`src/rtl/jstk_spi_responder_pkg.sv`:
```
// Shared constants and state type for the PmodJSTK SPI responder.
// The LED command byte is what a real initiator puts in the first byte of its frame.
package jstk_pkg;

  localparam int FRAME_BITS_DEFAULT = 40;
  localparam int FRAME_BYTES        = 5;
  localparam logic [7:0] LED_CMD    = 8'h84;

  typedef enum logic [1:0] {
    IDLE  = 2'd0,
    SHIFT = 2'd1,
    DONE  = 2'd2
  } state_e;

endpackage

```
`src/rtl/jstk_spi_responder_pin_sync.sv`:
```
// Two-flop synchronizer for one asynchronous SPI pin, followed by a history flop
// so the caller gets the synchronized level plus single-cycle rise/fall strobes.
module spi_pin_sync #(
  parameter logic RESET_VAL = 1'b0
) (
  input  logic clk_i,
  input  logic reset_i,
  input  logic pin_i,
  output logic level_o,
  output logic rise_o,
  output logic fall_o
);

  logic meta_q, meta_d;
  logic sync_q, sync_d;
  logic hist_q, hist_d;

  always_comb begin
    meta_d = pin_i;
    sync_d = meta_q;
    hist_d = sync_q;
  end

  always_ff @(posedge clk_i) begin
    if (reset_i) begin
      meta_q <= RESET_VAL;
      sync_q <= RESET_VAL;
      hist_q <= RESET_VAL;
    end else begin
      meta_q <= meta_d;
      sync_q <= sync_d;
      hist_q <= hist_d;
    end
  end

  assign level_o = sync_q;
  assign rise_o  = sync_q & ~hist_q;
  assign fall_o  = ~sync_q & hist_q;

endmodule

```
`src/rtl/jstk_spi_responder.sv`:
```
// Mode-0 SPI responder emulating a PmodJSTK: shifts tx_data_i out MSB first and
// captures the initiator's command frame, all oversampled in the clk_i domain.
module jstk_spi_responder
  import jstk_pkg::*;
#(
  parameter int FRAME_BITS = FRAME_BITS_DEFAULT
) (
  input  logic                  clk_i,
  input  logic                  reset_i,
  input  logic                  spi_cs_i,
  input  logic                  spi_sck_i,
  input  logic                  spi_sd_i,
  output logic                  spi_sd_o,
  input  logic [FRAME_BITS-1:0] tx_data_i,
  output logic [FRAME_BITS-1:0] rx_data_o,
  output logic                  rx_valid_o,
  output logic                  err_o,
  output logic                  busy_o
);

  localparam int CNT_W = $clog2(FRAME_BITS + 1);
  localparam logic [CNT_W-1:0] LAST_CNT = CNT_W'(FRAME_BITS);
  localparam logic [CNT_W-1:0] PRE_LAST_CNT = CNT_W'(FRAME_BITS - 1);

  logic cs_lvl, cs_rise, cs_fall;
  logic sck_lvl, sck_rise, sck_fall;
  logic sd_lvl, sd_rise, sd_fall;
  logic unused_pin_strobes;

  spi_pin_sync #(.RESET_VAL(1'b1)) u_cs_sync (
    .clk_i(clk_i), .reset_i(reset_i), .pin_i(spi_cs_i),
    .level_o(cs_lvl), .rise_o(cs_rise), .fall_o(cs_fall)
  );

  spi_pin_sync #(.RESET_VAL(1'b0)) u_sck_sync (
    .clk_i(clk_i), .reset_i(reset_i), .pin_i(spi_sck_i),
    .level_o(sck_lvl), .rise_o(sck_rise), .fall_o(sck_fall)
  );

  spi_pin_sync #(.RESET_VAL(1'b0)) u_sd_sync (
    .clk_i(clk_i), .reset_i(reset_i), .pin_i(spi_sd_i),
    .level_o(sd_lvl), .rise_o(sd_rise), .fall_o(sd_fall)
  );

  assign unused_pin_strobes = ^{sck_lvl, sd_rise, sd_fall};

  // rx_valid_o and err_o are single-cycle pulses with no ready/backpressure:
  // a consumer must take rx_data_o in the cycle rx_valid_o is high or lose it.
  state_e                state_q, state_d;
  logic [FRAME_BITS-1:0] tx_sr_q, tx_sr_d;
  logic [FRAME_BITS-1:0] rx_sr_q, rx_sr_d;
  logic [FRAME_BITS-1:0] rx_data_q, rx_data_d;
  logic [CNT_W-1:0]      cnt_q, cnt_d;
  logic                  rx_valid_q, rx_valid_d;
  logic                  err_q, err_d;
  logic [1:0]            flush_q, flush_d;

  always_comb begin
    state_d    = state_q;
    tx_sr_d    = tx_sr_q;
    rx_sr_d    = rx_sr_q;
    rx_data_d  = rx_data_q;
    cnt_d      = cnt_q;
    rx_valid_d = 1'b0;
    err_d      = 1'b0;
    flush_d    = (flush_q == 2'd3) ? flush_q : flush_q + 2'd1;

    unique case (state_q)
      IDLE: begin
        // The CS chain resets high, so a pin held low through reset would look
        // like a falling edge until the history flop holds a real sample.
        if (cs_fall && (flush_q == 2'd3)) begin
          tx_sr_d = tx_data_i;
          rx_sr_d = '0;
          cnt_d   = '0;
          state_d = SHIFT;
        end
      end
      SHIFT: begin
        if (cnt_q == LAST_CNT) begin
          rx_data_d  = rx_sr_q;
          rx_valid_d = 1'b1;
          state_d    = DONE;
        end else begin
          if (sck_rise) begin
            rx_sr_d = {rx_sr_q[FRAME_BITS-2:0], sd_lvl};
            cnt_d   = cnt_q + 1'b1;
          end
          if (sck_fall) begin
            tx_sr_d = {tx_sr_q[FRAME_BITS-2:0], 1'b0};
          end
          // A CS rise alongside the final sample still completes the frame;
          // DONE then leaves on the CS level.
          if (cs_rise && !(sck_rise && (cnt_q == PRE_LAST_CNT))) begin
            err_d   = 1'b1;
            state_d = IDLE;
          end
        end
      end
      DONE: begin
        if (cs_lvl) begin
          state_d = IDLE;
        end
      end
      default: state_d = IDLE;
    endcase
  end

  always_ff @(posedge clk_i) begin
    if (reset_i) begin
      state_q    <= IDLE;
      tx_sr_q    <= '0;
      rx_sr_q    <= '0;
      rx_data_q  <= '0;
      cnt_q      <= '0;
      rx_valid_q <= 1'b0;
      err_q      <= 1'b0;
      flush_q    <= 2'd0;
    end else begin
      state_q    <= state_d;
      tx_sr_q    <= tx_sr_d;
      rx_sr_q    <= rx_sr_d;
      rx_data_q  <= rx_data_d;
      cnt_q      <= cnt_d;
      rx_valid_q <= rx_valid_d;
      err_q      <= err_d;
      flush_q    <= flush_d;
    end
  end

  assign spi_sd_o   = (state_q == SHIFT) & tx_sr_q[FRAME_BITS-1];
  assign rx_data_o  = rx_data_q;
  assign rx_valid_o = rx_valid_q;
  assign err_o      = err_q;
  assign busy_o     = (state_q != IDLE);

endmodule

```
`config.mk`:
```
export PLATFORM = asap7
export DESIGN_NAME = jstk_spi_responder
export DESIGN_NICKNAME = d
export VERILOG_FILES = /design/src/rtl/jstk_spi_responder_pkg.sv /design/src/rtl/jstk_spi_responder_pin_sync.sv /design/src/rtl/jstk_spi_responder.sv
export SDC_FILE = /design/constraint.sdc
export NUM_CORES = 1
export LEC_CHECK = 0
export BUFFER_PORTS_ARGS = -buffer_cell BUFx2_ASAP7_75t_R
export CAP_MARGIN = 20
export CORE_ASPECT_RATIO = 1.75
export CORE_MARGIN = 1.5
export CORE_UTILIZATION = 40
export CORNER = BC
export DETAILED_ROUTE_END_ITERATION = 12
export HOLD_SLACK_MARGIN = 2.0
export PLACE_DENSITY_LB_ADDON = 0.15
export SYNTH_ARGS = -nofsm -noshare
export SYNTH_HDL_FRONTEND = slang
export SYNTH_SLANG_ARGS = --single-unit
```
`constraint.sdc`:
```
# times in ps, capacitances in fF
create_clock -name clk_i -period 260 [get_ports clk_i]
set_input_delay 52 -clock clk_i [delete_from_list [all_inputs] [get_ports clk_i]]
set_output_delay 52 -clock clk_i [all_outputs]
set_load 1 [all_outputs]
```
==> results of run 1 <==
[area by class of cell]
class | instances | area (um2)
fillers | 1017 | 103
clock inverters | 4 | 0.292
well taps | 138 | 4.02
repair buffers | 105 | 8.63
flip-flops and latches | 140 | 40.9
clock buffers | 28 | 6.24
inverters | 59 | 2.60
multi-input cells | 299 | 35.3
[metrics by stage]
| step | area, um2 | std cells |
|---|---|---|
| 2_1_floorplan | 82.1 | 544 |
| 3_3_place_gp | 90.6 | 735 |
| 3_5_place_dp | 90.6 | 735 |
| 4_1_cts | 97.5 | 771 |
| 5_1_grt | 98.0 | 773 |
| 6_report | 98.0 | 773 |
[Yosys cell counts]
cell                  count  area share (%)
DFFHQNx1_ASAP7_75t_R    140              50
NAND2x1_ASAP7_75t_R      83             8.8
OA211x2_ASAP7_75t_R      80              11
INVx1_ASAP7_75t_R        59             3.1
OAI22x1_ASAP7_75t_R      40             7.1
AOI211x1_ASAP7_75t_R     39             8.3
BUFx2_ASAP7_75t_R        35             3.1
BUFx3_ASAP7_75t_R         9            0.96
NOR2x1_ASAP7_75t_R        9            0.96
AND3x1_ASAP7_75t_R        7            0.75
OR3x1_ASAP7_75t_R         6            0.64
AND2x2_ASAP7_75t_R        4            0.43
OAI21x1_ASAP7_75t_R       4            0.57
AND4x1_ASAP7_75t_R        3            0.37
OA21x2_ASAP7_75t_R        3            0.37
OR2x2_ASAP7_75t_R         3            0.32
AND4x2_ASAP7_75t_R        2            0.28
AND5x1_ASAP7_75t_R        2            0.28
AO21x1_ASAP7_75t_R        2            0.21
AO32x1_ASAP7_75t_R        2            0.28
BUFx6f_ASAP7_75t_R        2            0.36
OR5x1_ASAP7_75t_R         2            0.28
AO22x1_ASAP7_75t_R        1            0.16
AO32x2_ASAP7_75t_R        1            0.16
AO33x2_ASAP7_75t_R        1            0.18
AOI21x1_ASAP7_75t_R       1            0.14
AOI22x1_ASAP7_75t_R       1            0.18
NAND2x2_ASAP7_75t_R       1            0.18
OR2x4_ASAP7_75t_R         1            0.14
OR5x2_ASAP7_75t_R         1            0.16
[repair_timing]
item,4_1_cts,5_1_grt
pin swaps,0,2
endpoints found under the hold margin,3,0
resized for setup,2,3
setup buffers,1,1
cloned,0,1
endpoints found under the setup margin,1,36
hold buffers,3,0
[state kept, by name (all words and copies together) (netlist names), 2 cells and up]
| signal | cells |
|---|---|
| state_q | 2 |
| flush_q | 2 |
| rx_sr_q | 40 |
| tx_sr_q | 40 |
| rx_data_o | 40 |
| cnt_q | 6 |
[cell families after synthesis]
kind of cell / after synthesis
buffers and inverters: 105
AO/OA/AOI/OAI: 175
flip-flops: 140
AND/OR/NAND/NOR: 124
[per-layer routing]
layer	share of wire (%)	global-route usage [%]
M7	0	0
M6	0	0
M5	3.4	2.30
M4	6.7	2.36
M3	51	11.8
M2	38	11.9
[report_power, final]
group	switching [uW]	leakage [uW]	internal [uW]
logic	34.5	0.0321	27.6
registers	3.93	0.0231	821
clock network	333	0.00622	684
[critical path, stage by stage, from the launching register on]
cell,delay [ps]
DFFHQNx1_ASAP7_75t_R,50
INVx1_ASAP7_75t_R,15
OR5x2_ASAP7_75t_R,49
AO32x2_ASAP7_75t_R,60
OA211x2_ASAP7_75t_R,47
AOI211x1_ASAP7_75t_R,11
[cell usage in the layout (no fill, tap or decap), types with 2 or more instances in the layout]
cell,instances
INVx3_ASAP7_75t_R,4
BUFx10_ASAP7_75t_R,16
AND3x1_ASAP7_75t_R,7
NAND2x1_ASAP7_75t_R,82
OAI22x1_ASAP7_75t_R,40
AO32x1_ASAP7_75t_R,2
OA211x2_ASAP7_75t_R,80
AND4x2_ASAP7_75t_R,2
NOR2x1_ASAP7_75t_R,8
BUFx2_ASAP7_75t_R,91
OR5x1_ASAP7_75t_R,2
DFFHQNx1_ASAP7_75t_R,138
BUFx4f_ASAP7_75t_R,3
AND4x1_ASAP7_75t_R,3
AOI211x1_ASAP7_75t_R,39
OR2x2_ASAP7_75t_R,3
BUFx24_ASAP7_75t_R,5
AO21x1_ASAP7_75t_R,2
OA21x2_ASAP7_75t_R,3
AND2x2_ASAP7_75t_R,4
BUFx3_ASAP7_75t_R,10
NAND2x2_ASAP7_75t_R,2
BUFx6f_ASAP7_75t_R,3
OAI21x1_ASAP7_75t_R,4
DFFHQNx2_ASAP7_75t_R,2
BUFx12_ASAP7_75t_R,3
OR3x1_ASAP7_75t_R,5
INVx1_ASAP7_75t_R,58
[worst paths after layout]
| check | endpoint | start | depth (start not counted) |
|---|---|---|---|
| min reg2reg | u_cs_sync.level_o | u_cs_sync.meta_q | 1 |
| min | u_sck_sync.meta_q | spi_sck_i | 3 |
| max | tx_sr_q[30] | cnt_q[4] | 5 |
| max reg2reg | tx_sr_q[30] | cnt_q[4] | 5 |
==> flow_metrics.tcl, run 1 <==
set metrics [dict create \
    gate_count_of_the_mapped_netlist 544 \
    cts_sinks 140 \
    netlist_area_um2 82.1 \
    fp.dieH_um 21.9 \
    syn2layout_area_growth_pct 19.4 \
    timing.final.setup_violations 0 \
    min-delay-path-class "in2reg" \
    synth.avg_cell_area_um2 0.151 \
    m4_length_um 98 \
    fin_ws_ps 4.19 \
    antenna_left 0 \
    dr.first_iter.drc_count 161 \
    timing.reg2reg.setup_slack_ps 4 \
    cts-htree-levels 4 \
    cp.required_ps 308 \
    cts_buf_count 17 \
    synth_comb_area_leader "compound AO/OA/AOI/OAI gates" \
    min_period_over_period_pct 98.4 \
    cap_viol_max_count 0 \
    gpl.final_weighted_congestion 0.510 \
    power_density_nw_per_um2 19400 \
    total_die_area_um2 303 \
    cts_tree "done" \
    fin_worst_hold_slack_ps 11.5 \
    routed_m3_length_um 746 \
    yosys.area_share.xor_xnor_pct 0 \
    clk-insertion-delay-late_ps 64 \
    ys_types 30 \
    drc 0 \
    firstDrtPassIters 4 \
    dp_slack_ps 14.5 \
    timing.max_slew.rel_slack_pct 52.9 \
    synth_compound_gate_area_share_pct 29.0 \
    totalNegativeSetupSlack_ps 0 \
    synth.yosys.warnings 1 \
    design.final.nets 667 \
    synth_simple_gate_area_share_pct 13.6 \
    clk_path_buf_depth 2 \
    setup_repair_after_global_routing_missed_its_margin "yes" \
    floorplan.initialDensity_pct 40.8 \
    drt-m2-wl_um 558 \
    worst_setup_hold_path_clk_slew_ps 12 \
    final_core_utilization_pct 48.7 \
    routed_wl_um 1450 \
    clk_root_buffer_cell "BUFx4_ASAP7_75t_R" \
    top_level_ports 89 \
    max_freq_mhz 3910 \
    crit_path_max_fanout 41 \
    worstMarginPinSlew_ps 151 \
    yosys_register_bits 140 \
    grt.total_usage_pct 5.80 \
    final.min_clock_period_ps 256 \
    portBuffers 88 \
    p_total_uw 1900 \
    drt-wirelength-per-cell_um 1.88 \
    ir_drop_v 0.0101 \
    fin_skew_ps 6.80 \
    maxSlewViolCount 0 \
    setup.worst_path.class "reg2reg" \
    core_area_um2 201 \
    std_cell_rows 69 \
    status "finished, final reports clean" \
    final_hold_viol_count 0 \
    grt_pass1_wl_um 2330 \
    viasPerCell 6.55 \
    timing.critical_path.to_type "flop" \
    first_global_vias 4945 \
    grt_max_degree 82 \
    synth_fa_ha_area_share_pct 0 \
    globalRouteOverflowTotal 0 \
    arrival_ps 304 \
    via_count 5064 \
    place_hpwl_um 961 \
    worst_setup_path_start_kind "flop" \
    ys_seq_area_share_pct 49.7 \
    chipWidth_um 13.8 \
    num_antenna_cells 0 \
    leakagePower_uw 0.0613 \
    synth_nets 589 \
    drive_above_1_share_pct 38.0 \
]
No activity file was read; power rests on OpenSTA's default activity.
==> inputs of run 2 (changes only) <==
--- a/config.mk
+++ b/config.mk
@@ -16,4 +16,6 @@
 export PLACE_DENSITY_LB_ADDON = 0.15
 export SYNTH_ARGS = -nofsm -noshare
 export SYNTH_HDL_FRONTEND = slang
+export SYNTH_HIERARCHICAL = 1
+export SYNTH_MINIMUM_KEEP_SIZE = 0
 export SYNTH_SLANG_ARGS = --single-unit
==> flow_metrics.tcl, run 2 <==
set metrics [dict create \
    timing.critical_path.to_type "flop" \
    totalNegativeSetupSlack_ps 0 \
    portBuffers 88 \
    gate_count_of_the_mapped_netlist 600 \
    floorplan.initialDensity_pct 41.0 \
    post_cts_resize_count 0 \
    core_area_um2 213 \
    chipWidth_um 14.2 \
    ir_drop_v 0.0125 \
    cap_viol_max_count 0 \
    via_count 5357 \
    routed_wl_um 1510 \
    status "finished, final reports clean" \
    setup.worst_path.class "reg2reg" \
    globalRouteOverflowTotal 0 \
    design.final.nets 716 \
    drive_above_1_share_pct 34.7 \
    maxSlewViolCount 0 \
    cts_buf_count 17 \
    cts_sinks 140 \
    std_cell_rows 71 \
    arrival_ps 283 \
    top_level_ports 89 \
    cts_tree "done" \
    fin_skew_ps 4.42 \
    antenna_left 0 \
    synth_nets 645 \
    min_period_over_period_pct 91.1 \
    final_hold_viol_count 0 \
    layout.cells.most_common_list "DFFHQNx1_ASAP7_75t_R (140), BUFx2_ASAP7_75t_R (95), INVx1_ASAP7_75t_R (59), NAND2x1_ASAP7_75t_R (48), NOR2x1_ASAP7_75t_R (48)" \
    timing.max_slew.rel_slack_pct 56.1 \
    cp.required_ps 306 \
    final_common_cell "DFFHQNx1_ASAP7_75t_R" \
    dr.first_iter.drc_count 74 \
    firstDrtPassIters 4 \
    syn2layout_area_growth_pct 14.9 \
    final.min_clock_period_ps 237 \
    grt_max_degree 81 \
    clk_root_buffer_cell "BUFx4_ASAP7_75t_R" \
    count_of_filler_cells_inserted_in_the_layout 1066 \
    total_die_area_um2 320 \
    num_antenna_cells 0 \
    min-delay-path-class "in2reg" \
    setup_repair_after_global_routing_missed_its_margin "no" \
    clk_path_buf_depth 2 \
    cts-htree-levels 4 \
    clk-insertion-delay-late_ps 62 \
    synth.avg_cell_area_um2 0.146 \
    gpl.final_weighted_congestion 0.531 \
    drt-wirelength-per-cell_um 1.83 \
    placement.cell_area_um2 94.6 \
    worst_setup_path_start_kind "flop" \
    max_freq_mhz 4220 \
    worstMarginPinSlew_ps 140 \
    power_density_nw_per_um2 18300 \
    drc 0 \
    worst_setup_hold_path_clk_slew_ps 11 \
    fp.dieH_um 22.6 \
    crit_path_max_fanout 20 \
    viasPerCell 6.51 \
    grt.total_usage_pct 6.02 \
    final_cell_area_um2 100 \
    timing.final.setup_violations 0 \
    netlist_area_um2 87.4 \
    first_global_vias 5152 \
    leakagePower_uw 0.0626 \
    grt_pass1_wl_um 2500 \
    synth.yosys.warnings 35 \
    place_hpwl_um 1040 \
    timing.reg2reg.setup_slack_ps 23 \
]
run 2: path summary, 6_finish.rpt:
| path | start | endpoint | depth (start not counted) |
|---|---|---|---|
| setup reg to reg | cnt_q[0] | rx_sr_q[5] | 6 |
| setup / recovery | cnt_q[0] | rx_sr_q[5] | 6 |
| hold / removal | reset_i | u_sck_sync/hist_q | 2 |
| hold reg to reg | u_cs_sync/meta_q | u_cs_sync/level_o | 1 |
run 2: per-stage QoR:
stage	worst slack (ps)	power, uW	instances	utilization [%]	hold slack [ps]
floorplan	56.0	938	600	-	30.4
global placement	34.9	954	791	44.3	30.5
detailed placement	32.2	954	791	44.3	30.6
CTS	26.3	1850	821	47.0	2.62
global route	17.4	1890	823	47.1	2.39
finish	23.1	1840	823	47.1	6.41
run 2: power by group:
part	switching [uW]	leakage, uW	internal, uW
clock	315	0.00534	592
sequential	5.39	0.0230	826
combinational	50.2	0.0343	48.0
total	371	0.0626	1470
run 2: critical path, cell delays in order, from the launching register on:
cell                  delay, ps
DFFHQNx1_ASAP7_75t_R         59
NAND2x1_ASAP7_75t_R           9
OR5x1_ASAP7_75t_R            40
AND3x2_ASAP7_75t_R           21
OR3x2_ASAP7_75t_R            34
BUFx3_ASAP7_75t_R            33
OAI22x1_ASAP7_75t_R          17
run 2: repair_timing:
item	in CTS	in global routing
hold endpoints to repair	1	2
hold buffers	1	2
setup buffers	0	0
run 2: layout make-up:
class                   instances  area [um2]  share of cell area [%]
flip-flops and latches        140        40.8                    40.7
multi-input cells             345        38.7                    38.5
repair buffers                104        8.24                    8.20
clock buffers                  27        5.47                    5.44
well taps                     142        4.14                    4.12
inverters                      63        2.90                    2.89
clock inverters                 2       0.175                   0.174
run 2: per-layer routing:
layer	up-vias	global-route usage (%)	wire [um]
M7	-	0	0
M1	2216	-	-
M2	2900	12.7	606
M3	195	12.1	774
M4	46	2.70	90
M6	0	0	0
M5	0	1.93	38
==> inputs of run 3 (changes only) <==
--- a/config.mk
+++ b/config.mk
@@ -5,6 +5,7 @@
 export SDC_FILE = /design/constraint.sdc
 export NUM_CORES = 1
 export LEC_CHECK = 0
+export ABC_AREA = 1
 export BUFFER_PORTS_ARGS = -buffer_cell BUFx2_ASAP7_75t_R
 export CAP_MARGIN = 20
 export CORE_ASPECT_RATIO = 1.75
@@ -16,6 +17,4 @@
 export PLACE_DENSITY_LB_ADDON = 0.15
 export SYNTH_ARGS = -nofsm -noshare
 export SYNTH_HDL_FRONTEND = slang
-export SYNTH_HIERARCHICAL = 1
-export SYNTH_MINIMUM_KEEP_SIZE = 0
 export SYNTH_SLANG_ARGS = --single-unit
==> flow_metrics.tcl, run 3 <==
set metrics [dict create \
    synth.yosys.warnings 1 \
    totalNegativeSetupSlack_ps 0 \
    cp.required_ps 208 \
    placement.cell_area_um2 113 \
    final_core_utilization_pct 46.4 \
    multi_input_comb_area_um2 53.0 \
    first_global_vias 6521 \
    worst_setup_hold_path_clk_slew_ps 11 \
    power_density_nw_per_um2 14900 \
    drc 0 \
    maxSlewViolCount 0 \
    design.final.nets 918 \
    ys_seq_area_share_pct 39.2 \
    synth_simple_gate_area_share_pct 20.8 \
    worstMarginPinSlew_ps 112 \
    drt-m2-wl_um 735 \
    drive_above_1_share_pct 21.9 \
    final.min_clock_period_ps 250 \
    m4_length_um 123 \
    min_period_over_period_pct 96.1 \
    fp.dieH_um 24.3 \
    grt.total_usage_pct 6.45 \
    std_cell_rows 78 \
    clk-insertion-delay-late_ps 64 \
    dr.first_iter.drc_count 116 \
    status "finished, final reports clean" \
    place_hpwl_um 1320 \
    clk_path_buf_depth 2 \
    synth_top_area_share_pct 39.2 \
    routed_wl_um 1870 \
    synth_top_cells_by_area "DFFHQNx1_ASAP7_75t_R (39%), AOI21x1_ASAP7_75t_R (10%), OAI21x1_ASAP7_75t_R (7.8%)" \
    netlist_area_um2 104 \
    viasPerCell 6.25 \
    netlist.top_cell.by_area "DFFHQNx1_ASAP7_75t_R" \
    cts_sinks 140 \
    gate_count_of_the_mapped_netlist 800 \
    timing.reg2reg.setup_slack_ps 34 \
    portBuffers 88 \
    r2r.worst_path.cells 8 \
    fin_skew_ps 3.42 \
    cp_top_family "buffers and inverters" \
    hold_path_end "u_sd_sync.meta_q" \
    ir_drop_v 0.00415 \
    cts_buf_count 17 \
    chipWidth_um 15.2 \
    p_total_uw 1760 \
    yosys_register_bits 140 \
    routed_m3_length_um 962 \
    via_count 6503 \
    layout.cells.most_common_list "DFFHQNx1_ASAP7_75t_R (140), INVx1_ASAP7_75t_R (116), NOR2x1_ASAP7_75t_R (92), BUFx2_ASAP7_75t_R (92), AOI21x1_ASAP7_75t_R (89)" \
    firstDrtPassIters 4 \
    hold-path-cell-count 3 \
    top_level_ports 89 \
    synth_nets 845 \
    postSynth.asyncResetShare_pct 0 \
    ys_dominant_reg_cell "DFFHQNx1_ASAP7_75t_R" \
    synth.avg_cell_area_um2 0.130 \
    fin_ws_ps 10.2 \
    final_hold_viol_count 0 \
    leakagePower_uw 0.0703 \
    syn2layout_area_growth_pct 13.9 \
    synth_fa_ha_area_share_pct 0 \
    max_freq_mhz 4000 \
    worst_setup_path_start_kind "flop" \
    antenna_left 0 \
    grt_max_degree 41 \
    final_cell_area_um2 119 \
    ys_types 21 \
    timing.max_slew.rel_slack_pct 64.9 \
    timing.critical_path.to_type "output pin" \
    gpl.final_weighted_congestion 0.533 \
    count_of_filler_cells_inserted_in_the_layout 1291 \
    path_buf_inv 3 \
    num_antenna_cells 0 \
    worstPathCellList "INVx2, NAND2x2, BUFx6f, NOR2x1, BUFx2" \
    total_die_area_um2 370 \
    worstReg2RegEnd "tx_sr_q[3]" \
    setup.worst_path.class "reg2out" \
    synthMostInstantiatedCell "DFFHQNx1_ASAP7_75t_R" \
    critical-path-max-stage-delay_ps 45 \
    synth_compound_gate_area_share_pct 30.0 \
    register_area_um2 40.8 \
    cap_viol_max_count 0 \
    crit_path_max_fanout 28 \
    cts_tree "done" \
    cts-htree-levels 4 \
    core_area_um2 256 \
    min-delay-path-class "in2reg" \
    timing.final.setup_violations 0 \
    yosys.area_share.xor_xnor_pct 0 \
    critical_path.reg2reg.startpoint "cnt_q[2]" \
    holdCritStartpoint "spi_sd_i" \
    drt-wirelength-per-cell_um 1.79 \
    final_common_cell "DFFHQNx1_ASAP7_75t_R" \
    grt_pass1_wl_um 3090 \
    floorplan.initialDensity_pct 40.7 \
    clk_root_buffer_cell "BUFx4_ASAP7_75t_R" \
    ys_top_cells_by_count "DFFHQNx1_ASAP7_75t_R (140), INVx1_ASAP7_75t_R (118), NOR2x1_ASAP7_75t_R (93)" \
    globalRouteOverflowTotal 0 \
    arrival_ps 198 \
    synth_comb_area_leader "compound AO/OA/AOI/OAI gates" \
    crit_path_top_delay_cell "DFFHQNx1_ASAP7_75t_R" \
    dp_slack_ps 37.5 \
]
## run 3: changes by cell type in the layout (fill, tap and decap cells not counted), moves of 14 or more
cell                  previous run  this run
AOI211x1_ASAP7_75t_R            39        20
OAI21x1_ASAP7_75t_R              3        70
BUFx3_ASAP7_75t_R                5        23
NAND2x1_ASAP7_75t_R             48        34
NOR2x1_ASAP7_75t_R              48        92
AOI21x1_ASAP7_75t_R              1        89
OR4x1_ASAP7_75t_R                3        21
OAI22x1_ASAP7_75t_R             40        20
OA211x2_ASAP7_75t_R             43         0
INVx1_ASAP7_75t_R               59       116
NAND3x1_ASAP7_75t_R              0        43
OA21x2_ASAP7_75t_R              44        24
## run 3: what timing repair did
item                                   CTS  global route
resized for setup                        0             1
setup buffers                            0             1
endpoints found under the hold margin    3             0
hold buffers                             3             0
setup endpoints to repair                0             1
## run 3: metal layers
metal	GRT usage, %	share of wire [%]
M2	12.9	39
M4	2.50	6.6
M6	0	0
M5	2.28	2.4
M7	0	0
M3	13.7	52
## run 3: cells by family (layout without fill, tap and decap cells)
logic type / Yosys count / count (layout)
compound gates: 266 / 266
buf+inv: 187 / 272
flops: 140 / 140
simple gates: 207 / 207
## run 3: tightest hold or removal path: cells and delay by family
kind,cells,cell delay (ps)
buf+inv,2,22
simple gates,1,12
## run 3: how the worst max path moves through the flow
| stage | from | endpoint | slack (ps) | cells after the start |
|---|---|---|---|---|
| CTS | state_q[0] | spi_sd_o | 2 | 5 |
| global route | state_q[0] | spi_sd_o | -0.06 | 5 |
| global placement | cnt_q[4] | tx_sr_q[2] | 41 | 8 |
| finish | state_q[0] | spi_sd_o | 10 | 5 |
| detailed placement | cnt_q[4] | tx_sr_q[3] | 38 | 8 |
| floorplan | state_q[0] | spi_sd_o | 48 | 5 |
## run 3: per-stage QoR
step | cells | hold slack [ps]
global route | 1041 | 8.15
global placement | 1006 | 32.1
finish | 1041 | 12.7
CTS | 1040 | 8.64
detailed placement | 1006 | 31.6
floorplan | 800 | 30.4
## run 3: layout make-up
class,instances,share of cell area [%]
Tap cell,156,3.84
Clock buffer,24,3.82
Sequential cell,140,34.4
Inverter,120,4.47
Clock inverter,7,0.529
Timing Repair Buffer,121,8.21
Multi-Input combinational cell,473,44.7
## run 3: where the power goes
group | total, uW | internal (uW) | switching, uW
Combinational | 99.1 | 36.2 | 62.9
Clock | 839 | 495 | 344
Sequential | 826 | 822 | 4.71
